### config.mk
export PLATFORM = asap7
export DESIGN_NAME = my_fifo
export DESIGN_NICKNAME = d
export VERILOG_FILES = /design/src/rtl/my_fifo_pkg.sv /design/src/rtl/my_fifo_ram.sv /design/src/rtl/my_fifo.sv
export SDC_FILE = /design/constraint.sdc
export NUM_CORES = 1
export LEC_CHECK = 0
export ABC_AREA = 1
export BUFFER_PORTS_ARGS = -buffer_cell BUFx2_ASAP7_75t_R
export CAP_MARGIN = 20
export CORE_ASPECT_RATIO = 1.4
export CORE_MARGIN = 1.2
export CORE_UTILIZATION = 65
export CORNER = BC
export CTS_CLUSTER_SIZE = 12
export DETAILED_ROUTE_END_ITERATION = 8
export PLACE_DENSITY_LB_ADDON = 0.2
export SETUP_SLACK_MARGIN = 15.0
export SLEW_MARGIN = 25
export SYNTH_ARGS = -nofsm -noshare
export SYNTH_HDL_FRONTEND = slang
export SYNTH_HIERARCHICAL = 1
export SYNTH_MINIMUM_KEEP_SIZE = 0
export SYNTH_SLANG_ARGS = --single-unit
### constraint.sdc
# times in ps, capacitances in fF
create_clock -name clk -period 400 [get_ports clk]
set_input_delay 40 -clock clk [delete_from_list [all_inputs] [get_ports clk]]
set_output_delay 40 -clock clk [all_outputs]
set_load 0.5 [all_outputs]
### src/rtl/my_fifo_pkg.sv
// Shared defaults and helpers for the my_fifo single-clock FIFO.
package my_fifo_pkg;

  localparam int unsigned DEFAULT_BIT_DEPTH  = 8;
  localparam int unsigned DEFAULT_FIFO_DEPTH = 16;

  // Encoded as {push, pop} so the decode can be built directly from the two qualifiers.
  typedef enum logic [1:0] {
    OP_NONE = 2'b00,
    OP_POP  = 2'b01,
    OP_PUSH = 2'b10,
    OP_BOTH = 2'b11
  } fifo_op_e;

  function automatic int unsigned clog2(input int unsigned value);
    int unsigned result;
    result = 0;
    for (int unsigned i = 0; i < 32; i++) begin
      if ((64'd1 << i) < 64'(value)) result = i + 1;
    end
    return result;
  endfunction

endpackage

### src/rtl/my_fifo_ram.sv
// FIFO storage array: synchronous write, combinational read. Contents are never reset.
module my_fifo_ram
  import my_fifo_pkg::*;
#(
  parameter int unsigned BIT_DEPTH  = DEFAULT_BIT_DEPTH,
  parameter int unsigned FIFO_DEPTH = DEFAULT_FIFO_DEPTH,
  parameter int unsigned ADDR_W     = clog2(FIFO_DEPTH)
) (
  input  logic                 clk,
  input  logic                 we_i,
  input  logic [ADDR_W-1:0]    waddr_i,
  input  logic [BIT_DEPTH-1:0] wdata_i,
  input  logic [ADDR_W-1:0]    raddr_i,
  output logic [BIT_DEPTH-1:0] rdata_o
);

  logic [BIT_DEPTH-1:0] mem_q [FIFO_DEPTH];

  always_ff @(posedge clk) begin
    if (we_i) mem_q[waddr_i] <= wdata_i;
  end

  assign rdata_o = mem_q[raddr_i];

endmodule

### src/rtl/my_fifo.sv
// Single-clock synchronous FIFO with registered read data.
// Optional MY_FIFO_LEVEL_EN adds the level and almost_full outputs.
module my_fifo
  import my_fifo_pkg::*;
#(
  parameter  int unsigned BIT_DEPTH  = DEFAULT_BIT_DEPTH,
  parameter  int unsigned FIFO_DEPTH = DEFAULT_FIFO_DEPTH,
  localparam int unsigned ADDR_W     = clog2(FIFO_DEPTH)
) (
  input  logic                 clk,
  input  logic                 rst,
  input  logic                 enable_read,
  input  logic                 enable_write,
  input  logic [BIT_DEPTH-1:0] value_to_write,
  output logic [BIT_DEPTH-1:0] value_to_read,
  output logic                 full,
  output logic                 empty
`ifdef MY_FIFO_LEVEL_EN
  ,
  output logic [ADDR_W:0]      level,
  output logic                 almost_full
`endif
);

  localparam logic [ADDR_W:0] COUNT_FULL = (ADDR_W+1)'(FIFO_DEPTH);

  logic [ADDR_W-1:0]    wr_ptr_q, wr_ptr_d;
  logic [ADDR_W-1:0]    rd_ptr_q, rd_ptr_d;
  logic [ADDR_W:0]      count_q, count_d;
  logic [BIT_DEPTH-1:0] value_to_read_q, value_to_read_d;
  logic [BIT_DEPTH-1:0] ram_rdata;
  logic                 do_push, do_pop;
  fifo_op_e             op;

  assign full  = (count_q == COUNT_FULL);
  assign empty = (count_q == '0);

  // A push into a full FIFO is accepted when a pop frees the oldest slot on the same edge.
  assign do_pop  = enable_read && !empty;
  assign do_push = enable_write && (!full || do_pop);
  assign op      = fifo_op_e'({do_push, do_pop});

  my_fifo_ram #(
    .BIT_DEPTH  (BIT_DEPTH),
    .FIFO_DEPTH (FIFO_DEPTH),
    .ADDR_W     (ADDR_W)
  ) u_ram (
    .clk     (clk),
    .we_i    (do_push),
    .waddr_i (wr_ptr_q),
    .wdata_i (value_to_write),
    .raddr_i (rd_ptr_q),
    .rdata_o (ram_rdata)
  );

  always_comb begin
    wr_ptr_d        = wr_ptr_q;
    rd_ptr_d        = rd_ptr_q;
    count_d         = count_q;
    value_to_read_d = value_to_read_q;
    case (op)
      OP_PUSH: begin
        wr_ptr_d = wr_ptr_q + 1'b1;
        count_d  = count_q + 1'b1;
      end
      OP_POP: begin
        rd_ptr_d        = rd_ptr_q + 1'b1;
        count_d         = count_q - 1'b1;
        value_to_read_d = ram_rdata;
      end
      OP_BOTH: begin
        wr_ptr_d        = wr_ptr_q + 1'b1;
        rd_ptr_d        = rd_ptr_q + 1'b1;
        value_to_read_d = ram_rdata;
      end
      default: ;
    endcase
  end

  always_ff @(posedge clk or posedge rst) begin
    if (rst) begin
      wr_ptr_q        <= '0;
      rd_ptr_q        <= '0;
      count_q         <= '0;
      value_to_read_q <= '0;
    end else begin
      wr_ptr_q        <= wr_ptr_d;
      rd_ptr_q        <= rd_ptr_d;
      count_q         <= count_d;
      value_to_read_q <= value_to_read_d;
    end
  end

  assign value_to_read = value_to_read_q;

`ifdef MY_FIFO_LEVEL_EN
  assign level       = count_q;
  assign almost_full = (count_q >= COUNT_FULL - 1'b1);
`endif

endmodule

==> results of run 1 <==
## per-stage QoR
step / total power [W] / hold slack (ps) / util / worst slack (ps) / area [um2]
after CTS: 0.003480 / 5.961 / 0.6981 / 110.1 / 118.4
final: 0.003482 / 6.030 / 0.6981 / 94.60 / 118.4
after floorplan: 0.002817 / 42.99 / - / 146.3 / 113.2
after detailed placement: 0.002911 / 43.98 / 0.6658 / 111.5 / 112.9
after global routing: 0.003584 / 5.256 / 0.6981 / 90.05 / 118.4
after global placement: 0.002880 / 43.83 / 0.6639 / 112.0 / 112.6
## Yosys cell counts, drive strengths merged
master | count | area (um2)
NOR3 | 1 | 0.2916
AOI21 | 92 | 10.73
FA | 2 | 0.4082
AND3 | 12 | 1.516
BUF | 52 | 5.919
NOR2 | 40 | 3.732
AO21 | 39 | 3.441
INV | 49 | 2.318
DFFHQN | 128 | 37.32
OA21 | 117 | 11.94
NAND3 | 1 | 0.1604
AND2 | 17 | 1.604
OAI21 | 34 | 3.966
TIEHI | 1 | 0.04374
NAND2 | 207 | 19.33
XOR2 | 10 | 1.618
DFFASRHQN | 21 | 7.961
## how the worst max path moves through the flow
| stage | start | cells after the start | to | slack (ps) |
|---|---|---|---|---|
| global route | rd_ptr_q[0] | 9 | value_to_read[0] | 90 |
| global placement | rd_ptr_q[0] | 7 | value_to_read[0] | 112 |
| CTS | count_q[0] | 13 | count_q[3] | 110 |
| finish | rd_ptr_q[0] | 9 | value_to_read[0] | 95 |
| detailed placement | count_q[3] | 13 | count_q[3] | 111 |
| floorplan | count_q[3] | 12 | count_q[3] | 146 |
## metal layers
metal	vias up	global-route usage	share of wire
M4	20	0.02422	0.075
M2	3774	0.2308	0.37
M6	0	0	0
M5	0	0.02099	0.012
M1	2673	-	-
M3	343	0.2310	0.54
M7	-	0	0
## worst reg2reg max path: stages, from the launching register on
cell and delay [ps]:
DFFASRHQNx1_ASAP7_75t_R 42, INVx2_ASAP7_75t_R 45, INVx3_ASAP7_75t_R 60, BUFx16f_ASAP7_75t_R 59, AOI21x1_ASAP7_75t_R 25, AOI21x1_ASAP7_75t_R 12
OAI21x1_ASAP7_75t_R 13, NAND2x1_ASAP7_75t_R 11, NAND2x1_ASAP7_75t_R 11, AO21x1_ASAP7_75t_R 13
## power groups by stage
| stage | clock network [W] | registers, W | logic [W] |
|---|---|---|---|
| 2_1_floorplan | 0 | 0.00127 | 0.00155 |
| 3_3_place_gp | 0 | 0.00129 | 0.00159 |
| 3_5_place_dp | 0 | 0.00129 | 0.00162 |
| 4_1_cts | 0.000578 | 0.00127 | 0.00163 |
| 5_1_grt | 0.000594 | 0.00129 | 0.00170 |
| 6_report | 0.000575 | 0.00127 | 0.00163 |
## sequential cells by signal, summed over array words and instances, names as in the netlist
| signal | count |
|---|---|
| value_to_read | 8 |
| wr_ptr_q | 4 |
| count_q | 5 |
| rd_ptr_q | 4 |
| u_ram/mem_q | 128 |
## cells by family (layout without fill, tap and decap cells)
logic type               Yosys count  count (layout)  share of synthesized area
AO/OA/AOI/OAI                    282             282                     0.2678
XOR/XNOR                          10              10                    0.01441
adder cells (fa/ha/maj)            2               2                   0.003635
buffers and inverters            101             107                    0.07335
flip-flops                       149             149                     0.4032
other                              1              21                  0.0003895
AND/OR/NAND/NOR                  278             278                     0.2372
## cell type report
| type | count | area, um2 | share of cell area |
|---|---|---|---|
| timing repair buffer | 26 | 2.260 | 0.01909 |
| tie | 21 | 0.9185 | 0.007761 |
| tap | 114 | 3.324 | 0.02809 |
| multi-input combinational | 572 | 58.74 | 0.4963 |
| clock buffer | 23 | 4.724 | 0.03991 |
| clock inverter | 9 | 0.7582 | 0.006406 |
| sequential | 149 | 45.29 | 0.3826 |
| inverter | 49 | 2.347 | 0.01983 |
==> flow_results.org, run 1 <==
** Power and ir drop
- Internal power comes to 0.002131 W.
- In this run the power density over the cells is ~30000 mW/mm2.
- Switch share :: 0.3878
- Share of total power in combinational logic :: 0.469
- Sequential Power Share :: 0.366
- The analysis attributes to cell leakage a power of 68.13 nW.
- The share of total power dissipated in the clock network is 0.165.
- Sw Pwr :: ~0.0014 W
- Across the VDD grid, the largest voltage drop is 13.92 mV.

** Placed design
- Buffers placed on the I/O ports in this run total 21.
- The congestion estimate from routability-driven global placement came to roughly 0.55.
- Placed Instances :: just over 900
- HPWL Detailed :: 1369 um

** Hold path
- Class of the tightest hold or removal check :: in2reg
- The worst hold path terminates at count_q[4].
- The worst hold path begins at enable_write.
- Number of instances on the worst hold path :: 5

** Status
- The run finished with clean final reports.

** Critical path
- Reg-to-Reg Start :: rd_ptr_q[0]
- Depth of the worst register-to-register path :: 9
- Together, buffers and inverters on the worst path number 3.
- Critical Path Start Type :: register
- Reg-to-reg endpoint :: value_to_read[0]
- The worst setup path is captured at a register.
- Top delay family on crit path :: buffers and inverters
- Critical path data required time :: 447 ps
- The slowest stage of the critical path belongs to the cell INVx3_ASAP7_75t_R.
- Cells traversed along the worst timing path :: INVx2, INVx3, BUFx16f, AOI21x1, AOI21x1, OAI21x1, NAND2x1, NAND2x1, AO21x1
- In this run the register-to-register setup slack is 95 ps.
- Max stage delay on crit path :: 58 ps
- CP Max Fanout :: 36
- Critical path arrival :: 352 ps
- Critical Setup Path Class :: reg2reg

** Logic synthesis
- Netlist area before placement :: 112.3 um2
- The netlist uses 32 different library cells.
- After synthesis the netlist holds a flip-flop and latch count of 149.
- Warning count from the yosys run :: 33
- Number of instances in the synthesized netlist :: 823
- Dividing the synthesized area by the synthesized cell count gives 0.1365 um2.
- Share of the yosys chip area belonging to registers :: 0.4032

** Timing
- RSZ-0062 raised after global routing :: no
- The number of slew-limit violations in the final report was 0.
- The worst path needs between 300 and 400 ps of the cycle, external delays included.
- Normalized max-slew margin :: 0.5620
- Setup violations remaining at the end of the flow were counted as 0.
- Dividing the final minimum period by the clock period gives 0.7635.
- The hold violation total from the final report is 0.
- Static timing analysis puts the maximum clock frequency at about 3.3 GHz.
- For the final routed database, the setup TNS stands at 0 ps.
- Fin Clk Skew :: 4.782 ps
- Worst Tran Pin Value :: 140.2 ps

** CTS
- Clk buf depth :: 2
- Number of setup buffers added after CTS :: 0
- Register clock-pin slew on the reported worst setup and hold paths :: ~13 ps
- Clock tree synthesis found a total of 149 sinks.
- Skew-Pair Late Insertion Delay :: 64 ps
- TritonCTS built the clock tree.
- Post-cts hold buffer count :: 0
- The clock tree synthesis step divided the H-tree into 4 levels.
- Clock root cell :: BUFx4_ASAP7_75t_R
- Once the clock tree was built, the resizer swapped 0 gates to a different size.
- The number of clock buffers added by TritonCTS is 17.

** Finish
- Leaving out fill and tap cells, the most frequent cell in the layout is NAND2x1_ASAP7_75t_R.
- The finished layout holds ~960 standard cells, fillers aside.
- Of the cells placed in the final design, the portion with a size suffix greater than 1 is 0.2862.
- Antenna cells :: 0
- Fin nets :: 850
- Layout area overhead :: 5.387%
- Fill cells in the final layout number 874.
- The top cell types in the final layout, fill and taps aside, are 186 x NAND2x1_ASAP7_75t_R, 128 x DFFHQNx1_ASAP7_75t_R, 117 x OA21x2_ASAP7_75t_R.

** Routing
- For this block, the initial DRC count from the detailed router was 110.
- Number of vias in the routed layout :: 6810
- After detailed routing, the total wire length is 2042 um.
- Dividing the detail-routed via count by the number of cells gives 7.072.
- M4 wire length :: 153 um
- For this run, design rule violations remaining after detail routing come to 0.
- In the final routing, the length of wire on M2 measures 762 um.
- M3 wire len :: 1100 um
- Antenna-violating nets left :: 0
- DR pass1 iterations :: 4
- After detailed routing, the average wire length per cell comes to roughly 2.1 um.

** Floorplan
- In this run the vertical extent of the chip is 17.95 um.
- In this run the horizontal extent of the chip is between 10 and 15 um.
- Die Area :: around 240 um2
- Initial standard-cell utilization of the core :: 0.6625
- Count of boundary I/O pins :: 22
- Number of standard-cell rows in the floorplan :: 57
- Total core area :: around 170 um2

** GRT
- Wire length of the first global-routing pass :: 3269 um
- GRT Util Overall :: 0.1050
- Vias in the first global route :: 6535
- Maximum number of pins on one net before global-route repair :: 41
- After global routing the overflow that remains totals 0.

** Flow run
- Max Cap Violations :: 0
Power figures use the tool's default switching activity.
==> run 2: changes to the inputs <==
- ABC_AREA: 1 -> 0
- CORE_UTILIZATION: 65 -> 56
- clock period: 400 -> 265 ps (I/O delays scaled with it)
==> run 2 against run 1 <==
Net effect: synthesized area is 3.6% lower; synthesized cell count is 0.73% lower; power is 48% higher; design area is 2.0% lower; global-route usage is 1.1 points lower; final cell count is 2.6% higher; non-clock buffer count is 43 higher; clock skew is 0.075 ps lower; combinational power is 42% higher; clock power is 49% higher; core utilization is 8.4 points lower; largest power group unchanged.
==> flow_results.org, run 2 <==
** Status
- The flow ran to the end, and the final reports show no timing, DRC or antenna violations.

** Timing
- The transition time at the pin with the least slew margin came to 125.0 ps (-15.19 ps).
- Number of setup violations in the final report :: 0 (unchanged)
- The smallest setup slack after layout was 11.35 ps (-83.25 ps).
- RSZ-0062 raised after global routing :: yes
- Min Tclk post-route :: 253.6 ps (-51.75 ps)
- Fin Clk Skew :: 4.707 ps (-0.07543 ps)
- The final worst-path cycle share was 0.9572 (+0.1937).
- The worst relative slew slack is 0.6095 (+0.04746).
- Fmax achieved :: 3.942 GHz (+20%)
- Final hold violation count :: 0 (unchanged)
- Final setup TNS :: 0 ps (unchanged)
- The number of slew-limit violations in the final report is 0 (unchanged).

** Logic synthesis
- Most frequent cells after synthesis :: 176 x NAND2x1_ASAP7_75t_R, 128 x DFFHQNx1_ASAP7_75t_R, 110 x OA21x2_ASAP7_75t_R
- Yosys instantiated no cell more often than NAND2x1_ASAP7_75t_R.
- Main flop type after synthesis :: DFFHQNx1_ASAP7_75t_R
- The top-area cell type share of the netlist area was 0.3447 (+0.01240).
- The number of distinct library cell variants in the gate-level netlist after synthesis was 37 (+16%).
- The largest total area in the synthesized netlist belongs to DFFHQNx1_ASAP7_75t_R.
- The synthesized area was 108.3 um2 (-3.6%).
- The flip-flop and latch count after synthesis is 149 (unchanged).
- Proportion of register bits with asynchronous set or reset after synthesis :: 0.1409 (unchanged)
- The total number of yosys warnings is 33 (unchanged).
- Mean post-synth cell area :: 0.1325 um2 (-2.9%)
- Top area cells in the synthesized netlist :: DFFHQNx1_ASAP7_75t_R 34%, NAND2x1_ASAP7_75t_R 14%, OA21x2_ASAP7_75t_R 10%
- The share of synthesized area occupied by flip-flops and latches came to 0.4183 (+0.01504).
- Number of instances in the synthesized netlist :: 817 (-0.73%)

** Critical path
- STA classifies the critical path endpoint as a register.
- The worst setup path is launched from a register.
- Critical Setup Path Class :: reg2reg
- The largest fanout on the critical path is 3 (-92%).
- Critical path arrival :: 304 ps (-48 ps)
- Cells traversed along the worst timing path :: AND5x2, NOR3x2, FAx1, INVx1, FAx1, INVx1, OR4x1, AND4x1, XOR2x2
- Critical path data required time :: 315 ps (-132 ps)
- The peak per-stage delay on the critical path is 47 ps (-11 ps).
- Slowest cell on the critical path :: DFFASRHQNx1_ASAP7_75t_R

** Finish
- Largest reg by FF count :: u_ram/mem_q
- Commonest non-fill, non-tap cell in the layout :: NAND2x1_ASAP7_75t_R
- Compared with the post-synthesis result, the final layout area differs by 7.097%.
- The fraction of final layout cells sized beyond drive strength 1 came to 0.3848 (+0.09857).
- The number of diodes added for antenna fixing was 0 (unchanged).
- Fin nets :: 869 (+2.2%)
- The library cells used most frequently in the layout, excluding fill and tap cells, are 176 x NAND2x1_ASAP7_75t_R, 128 x DFFHQNx1_ASAP7_75t_R, 110 x OA21x2_ASAP7_75t_R.
- The final non-filler cell area came to 116.0 um2 (-2.0%).
- The fraction of the core area covered by cells at the end of the flow is 0.6137 (-0.08449).
- Number of flip-flops under the largest register name :: 128 (unchanged)

** Power and ir drop
- Sw Pwr :: 0.001675 W (+24%)
- The leakage power was 69.83 nW (+2.5%).
- Design internal power :: 0.003464 W (+63%)
- Clock network power share :: 0.167 (+0.002)
- Switch share :: 0.3259 (-0.06193)
- Worst-case vdd ir drop :: 11.17 mV (-20%)
- The overall power consumption was 0.005139 W (+48%).
- The logic gate share of total power is 0.451 (-0.018).
- The fraction of power consumed by sequential logic came to 0.383 (+0.017).
- Total power per unit cell area :: 44320 mW/mm2 (+51%)

** CTS
- The source-to-sink clock delay at the later pin of the worst-skew pair is 63 ps (about the same).
- TritonCTS built the clock tree.
- Clk buf depth :: 2 (unchanged)
- The cell sitting at the root of the clock tree is a BUFx4_ASAP7_75t_R.
- The clock sink count came to 149 (unchanged).
- Register clock-pin slew on the reported worst setup and hold paths :: 13 ps (about the same)
- The total clock buffers created by CTS was 17 (unchanged).
- The number of levels the H-tree was split into came to 4 (unchanged).

** GRT
- The global-route wire length before repair was 3202 um (-2.0%).
- Vias in the first global route :: 6392 (-2.2%)
- The overall global routing resource usage came to 0.09390 (-0.01106).
- The total overflow reported by the global router came to 0 (unchanged).
- The maximum number of pins on one net before global-route repair is 34 (-17%).

** Floorplan
- Number of standard-cell rows in the floorplan :: 60 (+5.3%)
- The area of the core is 189.0 um2 (+11%).
- Overall die height :: 18.85 um (+5.0%)
- Initial standard-cell utilization of the core :: 0.5730 (-0.08946)
- The die width was 14.15 um (+4.8%).
- Die Area :: 266.8 um2 (+10%)
- The I/O pin count was 22 (unchanged).

** Routing
- Number of vias in the routed layout :: 6811 (+0.015%)
- The detailed-route wire length per cell was 2.025 um (-4.5%).
- Residual DRC count :: 0 (unchanged)
- Wl on M2 :: 781 um (+2.5%)
- The total wire length came to 2001 um (-2.0%).
- The highest metal layer carrying signal wires in the routed design is M6.
- The detailed-routing iteration count for the pre-antenna-repair pass came to 4 (unchanged).
- The count of nets left with antenna violations after detail routing came to 0 (unchanged).
- M4 wire length :: 94 um (-39%)
- M3 wire len :: 1094 um (-0.55%)
- The initial DRC count is 175 (+59%).
- The number of vias per cell after detailed routing is 6.894 (-2.5%).

** Placed design
- The quantity of I/O buffers inserted on ports came to 21 (unchanged).
- Pre-CTS WS :: -0.1282 ps (-111.6 ps)
- The post-detailed-placement half-perimeter wirelength was 1366 um (-0.22%).
- The total placed instance area was 109.3 um2 (-3.2%).
- Final Wtd Congestion :: 0.5543 (+1.0%)

** Hold path
- Class of the tightest hold or removal check :: in2async

** Flow run
- Max Cap Violations :: 0 (unchanged)
## run 2: cell types whose count changed in the layout (fill, tap and decap cells not counted), moves of 12 or more
| cell | delta |
|---|---|
| OA33x2_ASAP7_75t_R | +16 |
| OA211x2_ASAP7_75t_R | +66 |
| INVx1_ASAP7_75t_R | +52 |
| AOI21x1_ASAP7_75t_R | -92 |
| BUFx2_ASAP7_75t_R | +12 |
| NAND2x2_ASAP7_75t_R | -21 |
| OAI21x1_ASAP7_75t_R | -34 |
| BUFx3_ASAP7_75t_R | +30 |
| AO21x1_ASAP7_75t_R | -12 |
## run 2: cell families after synthesis
group | after synthesis | share of synthesized area
and+or+nand+nor | 260 | 0.2176
other | 1 | 0.0004040
buffers and inverters | 167 | 0.1158
adders and majority gates | 2 | 0.003771
xor gates and xnor gates | 10 | 0.01522
AOI/OAI and AO/OA | 228 | 0.2289
DFF | 149 | 0.4183
## run 2: power by group through the flow
stage	Clock [W]	Combinational [W]	Sequential, W
2_1_floorplan	0	0.00211	0.00197
3_3_place_gp	0	0.00225	0.00198
3_5_place_dp	0	0.00227	0.00199
4_1_cts	0.000864	0.00231	0.00197
5_1_grt	0.000889	0.00242	0.00199
6_report	0.000856	0.00232	0.00197
## run 2: area by class of cell
class | instances | area [um2]
Clock buffer | 27 | 4.986
Clock inverter | 5 | 0.3937
Fill cell | 980 | 73.00
Inverter | 97 | 4.345
Multi-Input combinational cell | 500 | 50.58
Sequential cell | 149 | 45.29
Tap cell | 120 | 3.499
Tie cell | 21 | 0.9185
Timing Repair Buffer | 69 | 5.949
## run 2: through the flow
stage	instances	hold slack, ps
after global placement	942	44.87
final	988	5.906
after global routing	988	8.027
after CTS	985	0.02137
after floorplan	837	30.08
after detailed placement	942	44.76
## run 2: worst paths after layout
kind                                   start                end  slack (ps)  cells past startpoint
max                               count_q[4]         count_q[3]          11                      9
min                                      rst         count_q[2]           6                      3
min in group clk                 enable_read         count_q[1]           9                      4
min reg2reg                u_ram/mem_q[1][6]  u_ram/mem_q[1][6]          45                      2
max reg2reg                       count_q[4]         count_q[3]          11                      9
max in group asynchronous                rst   value_to_read[6]         235                      3
## run 2: what timing repair did
item	in CTS	in global routing
pin swaps	8	1
setup buffers	4	1
gates resized for setup	1	1
hold buffers	7	2
hold endpoints to repair	44	7
setup endpoints to repair	2	46
## run 2: critical path: cells and delay by family, from the launching register on
family | cells | cell delay, ps
XOR/XNOR | 1 | 23
adder cells (fa/ha/maj) | 2 | 45
buffers and inverters | 2 | 35
flip-flops | 1 | 47
AND/OR/NAND/NOR | 4 | 89
## run 2: layer usage
layer / vias up / track usage
M3: 244 / 0.2081
M1: 2747 / -
M7: - / 0
M4: 28 / 0.02291
M5: 4 / 0.02005
M2: 3788 / 0.2024
M6: 0 / 0
==> run 3: changes to the inputs <==
--- a/config.mk
+++ b/config.mk
@@ -21,4 +21,2 @@
 export SYNTH_HDL_FRONTEND = slang
-export SYNTH_HIERARCHICAL = 1
-export SYNTH_MINIMUM_KEEP_SIZE = 0
 export SYNTH_SLANG_ARGS = --single-unit
==> constraint.sdc (replaced) <==
# times in ps, capacitances in fF
create_clock -name clk -period 265 [get_ports clk]
set_input_delay 39.75 -clock clk [delete_from_list [all_inputs] [get_ports clk]]
set_output_delay 39.75 -clock clk [all_outputs]
set_load 0.5 [all_outputs]
==> run 3 against run 2 <==
Net effect: via count down 4.5%; power shrank 2.2%; first-iteration DRC count increased by 13%; synthesized cell count is 6.2% lower; global-route usage decreased by 0.14 points; register-to-register slack improved by 13 ps; routed wire length decreased by 3.3%; maximum frequency rose by 5.3%; core utilization down 1.2 points; synthesized area down 3.6%; critical endpoint unchanged.
==> flow_results.org, run 3 <==
** Status
- The flow ran to the end, and the final reports show no timing, DRC or antenna violations.

** Finish
- Number of flip-flops under the largest register name :: 128 (unchanged)
- Commonest non-fill, non-tap cell in the layout :: AO21x1_ASAP7_75t_R
- Antenna cells :: 0 (unchanged)
- Area of combinational cells with multiple inputs :: 49.00 um2 (-3.1%)
- The number of fill cells is 975 (-0.51%).
- Layout area overhead :: 5.185%
- Ranked by flip-flop count, first place goes to u_ram.mem_q.
- The net count reported at finish came to 798 (-8.2%).
- The final non-filler cell area came to 109.7 um2 (-5.4%).
- The fraction of final layout cells sized beyond drive strength 1 is 0.2462 (-0.1386).
- Sequential standard cell area :: 45.29 um2 (unchanged)
- Commonest cells after routing, fill and taps aside :: 163 x AO21x1_ASAP7_75t_R, 128 x DFFHQNx1_ASAP7_75t_R, 127 x NOR2x1_ASAP7_75t_R

** Timing
- RSZ-0062 raised after global routing :: no
- The transition time at the pin with the least slew margin was 143.3 ps (+18.33 ps).
- The final worst-path cycle share came to 0.9090 (-0.04818).
- The hold violation total from the final report came to 0 (unchanged).
- Max-slew violation total from the final report :: 0 (unchanged)
- Min Tclk post-route :: 240.9 ps (-12.77 ps)
- Number of setup violations in the final report :: 0 (unchanged)
- The worst relative slew slack came to 0.5522 (-0.05727).
- Final setup TNS :: 0 ps (unchanged)
- Fin Clk Skew :: 4.126 ps (-0.5811 ps)
- Fmax achieved :: 4.151 GHz (+5.3%)
- Hold slack :: 12.48 ps (+6.571 ps)
- Worst path setup slack after routing :: 24.12 ps (+12.77 ps)

** Routing
- DR pass1 iterations :: 3 (-1)
- The routed length on M2 was 756 um (-3.2%).
- M4 wire length :: 133 um (+41%)
- First DRT Iteration DRCs :: 197 (+13%)
- The total length of routed M3 wires came to 1020 um (-6.8%).
- The total wire length is 1935 um (-3.3%).
- The detailed-route wire length per cell is 2.117 um (+4.5%).
- The detailed-route via count is 6504 (-4.5%).
- The count of nets left with antenna violations after detail routing was 0 (unchanged).
- Residual DRC count :: 0 (unchanged)
- Drt via density :: 7.116 (+3.2%)

** GRT
- GR Layer Usage M3 :: 0.2024 (-0.005731)
- The M4 layer usage reported by global route is 0.02178 (-0.001130).
- Wire length of the first global-routing pass :: 3032 um (-5.3%)
- The total overflow reported by the global router is 0 (unchanged).
- GRT Util Overall :: 0.09251 (-0.001386)
- Vias in the first global route :: 5963 (-6.7%)
- Top Usage Layer GRT :: M2
- The maximum number of pins on one net before global-route repair is 36 (+5.9%).
- Global Route M2 Usage :: 0.2051 (+0.002626)

** Critical path
- STA classifies the critical path endpoint as a register.
- The cell count along the critical path was 8 (-1).
- Max stage delay on crit path :: 48 ps (about the same)
- The length in cells of the worst reg-to-reg path is 8 (-1).
- The internal reg-to-reg setup slack came to 24 ps (+13 ps).
- Reg-to-Reg Start :: count_q[1]
- Critical Path Start Type :: register
- Critical Setup Path Class :: reg2reg
- Broken down by cell family, the worst path's largest delay share belongs to simple AND/OR/NAND/NOR gates.
- The endpoint arrival time on the critical path was 290 ps (-14 ps).
- Buf/Inv on CP :: 1 (-1)
- The largest fanout on the critical path is 4 (+1).
- Cells traversed along the worst timing path :: AND5x2, NOR3x2, FAx1, INVx1, FAx1, NOR2x1, AO32x1, XNOR2x2
- The slowest stage of the critical path belongs to the cell DFFASRHQNx1_ASAP7_75t_R.
- The required time of the worst setup path was 314 ps (about the same).
- Among the stages of the critical path, the cell type that occurs most often is FAx1_ASAP7_75t_R.
- In this run the critical register-to-register path is captured at count_q[3].

** Floorplan
- The placement row count came to 59 (-1.7%).
- Count of boundary I/O pins :: 22 (unchanged)
- The die width came to 13.94 um (-1.5%).
- Overall die height :: 18.55 um (-1.6%)
- The total die area was 258.5 um2 (-3.1%).
- Total core area :: 182.4 um2 (-3.5%)
- The starting utilization of the core area is 0.5721 (-0.0008827).

** Power and ir drop
- Pleak :: 63.20 nW (-9.5%)
- Clock network power share :: 0.170 (+0.003)
- Sequential Power Share :: 0.410 (+0.027)
- Design internal power :: 0.003389 W (-2.2%)
- Sw Pwr :: 0.001637 W (-2.2%)
- Total power per unit cell area :: 45800 mW/mm2 (+3.3%)
- Worst-case vdd ir drop :: 9.870 mV (-12%)
- Switch share :: 0.3258 (about the same)
- Share of total power in combinational logic :: 0.419 (-0.032)

** Flow run
- The max-cap check violation count came to 0 (unchanged).

** CTS
- Skew-Pair Late Insertion Delay :: 62 ps (about the same)
- CTS tree :: built
- The clock sink count was 149 (unchanged).
- Maximum level of the CTS H-tree :: 4 (unchanged)
- The deepest clock path buffer count came to 2 (unchanged).
- Post-cts hold buffer count :: 0 (-7)
- Register clock-pin slew on the reported worst setup and hold paths :: 12 ps (about the same)
- The total clock buffers created by CTS came to 17 (unchanged).
- Clock root cell :: BUFx4_ASAP7_75t_R
- Post-cts sizing count :: 0 (-1)

** Logic synthesis
- Share of the yosys chip area belonging to registers :: 0.4340 (+0.01578)
- For this run, the leading register cell type out of synthesis is DFFHQNx1_ASAP7_75t_R.
- The top-area cell type share of the netlist area is 0.3577 (+0.01301).
- The most common cell in the synthesized netlist is AO21x1_ASAP7_75t_R.
- Register bit total from synthesis :: 149 (unchanged)
- The mean area per synthesized cell came to 0.1362 um2 (+2.8%).
- Number of instances in the synthesized netlist :: 766 (-6.2%)
- Most frequent cells after synthesis :: 163 x AO21x1_ASAP7_75t_R, 128 x DFFHQNx1_ASAP7_75t_R, 127 x NOR2x1_ASAP7_75t_R
- Summed over all instances, the cell type with the most area after synthesis is DFFHQNx1_ASAP7_75t_R.
- In the post-synthesis netlist, the biggest area contributors are DFFHQNx1_ASAP7_75t_R 36%, AO21x1_ASAP7_75t_R 14%, NOR2x1_ASAP7_75t_R 11%.
- The synthesized area is 104.3 um2 (-3.6%).
- The total number of yosys warnings came to 1 (-97%).
- Proportion of register bits with asynchronous set or reset after synthesis :: 0.1409 (unchanged)
- Unique cell type count in the Yosys netlist :: 37 (unchanged)

** Placed design
- The worst slack at placement was 12.31 ps (+12.44 ps).
- The post-detailed-placement half-perimeter wirelength came to 1311 um (-4.0%).
- The total placed instance area is 104.1 um2 (-4.7%).
- Port Buf Inserts :: 21 (unchanged)
- Final Wtd Congestion :: 0.5562 (+0.34%)

** Hold path
- The min-delay analysis places its worst path in the category in2async.
-- run 3: cell types whose count changed in the layout (fill, tap and decap cells not counted), sizes merged, moves of 16 or more --
cell and delta:
AO21 +147, NAND2 -148, BUF -24, NOR2 +91
OA211 -46, INV -55, OA21 -99, OA33 -16
AND2 +46
-- run 3: kinds of logic (layout without fill, tap and decap cells) --
family / after synthesis / after routing / synth area share
buffers and inverters: 109 / 119 / 0.09586
AND/OR/NAND/NOR: 248 / 248 / 0.2156
AO/OA/AOI/OAI: 248 / 248 / 0.2362
XOR/XNOR: 9 / 9 / 0.01397
flip-flops: 149 / 149 / 0.4340
adder cells (fa/ha/maj): 2 / 2 / 0.003913
other: 1 / 21 / 0.0004192
-- run 3: how the worst max path moves through the flow --
stage / startpoint / end
3_5_place_dp: count_q[2] / count_q[3]
5_1_grt: count_q[1] / count_q[3]
4_1_cts: count_q[1] / count_q[3]
3_3_place_gp: count_q[2] / count_q[3]
6_report: count_q[1] / count_q[3]
2_1_floorplan: count_q[3] / count_q[3]
-- run 3: power groups by stage --
stage / clock network, W / registers (W) / logic [W]
finish: 0.000856 / 0.00206 / 0.00211
global route: 0.000886 / 0.00209 / 0.00220
CTS: 0.000859 / 0.00206 / 0.00210
detailed placement: 0 / 0.00209 / 0.00209
global placement: 0 / 0.00208 / 0.00207
floorplan: 0 / 0.00201 / 0.00201
-- run 3: cell type report --
type                            instances  share of cell area
Tap cell                              118             0.03135
Sequential cell                       149              0.4126
Inverter                               41             0.01661
Multi-Input combinational cell        507              0.4465
Tie cell                               21            0.008370
Clock inverter                          6            0.004251
Clock buffer                           25             0.04451
Timing Repair Buffer                   47             0.03574
-- run 3: worst reg2reg max path, stage by stage (launching register included) --
cell,delay [ps]
DFFASRHQNx1_ASAP7_75t_R,48
AND5x2_ASAP7_75t_R,40
NOR3x2_ASAP7_75t_R,17
FAx1_ASAP7_75t_R,24
INVx1_ASAP7_75t_R,16
FAx1_ASAP7_75t_R,23
NOR2x1_ASAP7_75t_R,13
AO32x1_ASAP7_75t_R,26
XNOR2x2_ASAP7_75t_R,21
-- run 3: timing repair --
action,4_1_cts,5_1_grt
endpoints found under the hold margin,0,0
pin swaps,0,2
setup buffers,1,2
setup endpoints to repair,1,1
-- run 3: through the flow --
step	power [W]	util	std cells
floorplan	0.004017	-	786
global placement	0.004149	0.5710	880
detailed placement	0.004174	0.5710	880
CTS	0.005024	0.6008	912
global route	0.005174	0.6018	914
finish	0.005026	0.6018	914
-- run 3: routing by layer --
metal / up-vias / share of wire
M1: 2579 / -
M2: 3633 / 0.39
M3: 265 / 0.53
M4: 27 / 0.069
M5: 0 / 0.012
M6: 0 / 0
M7: - / 0
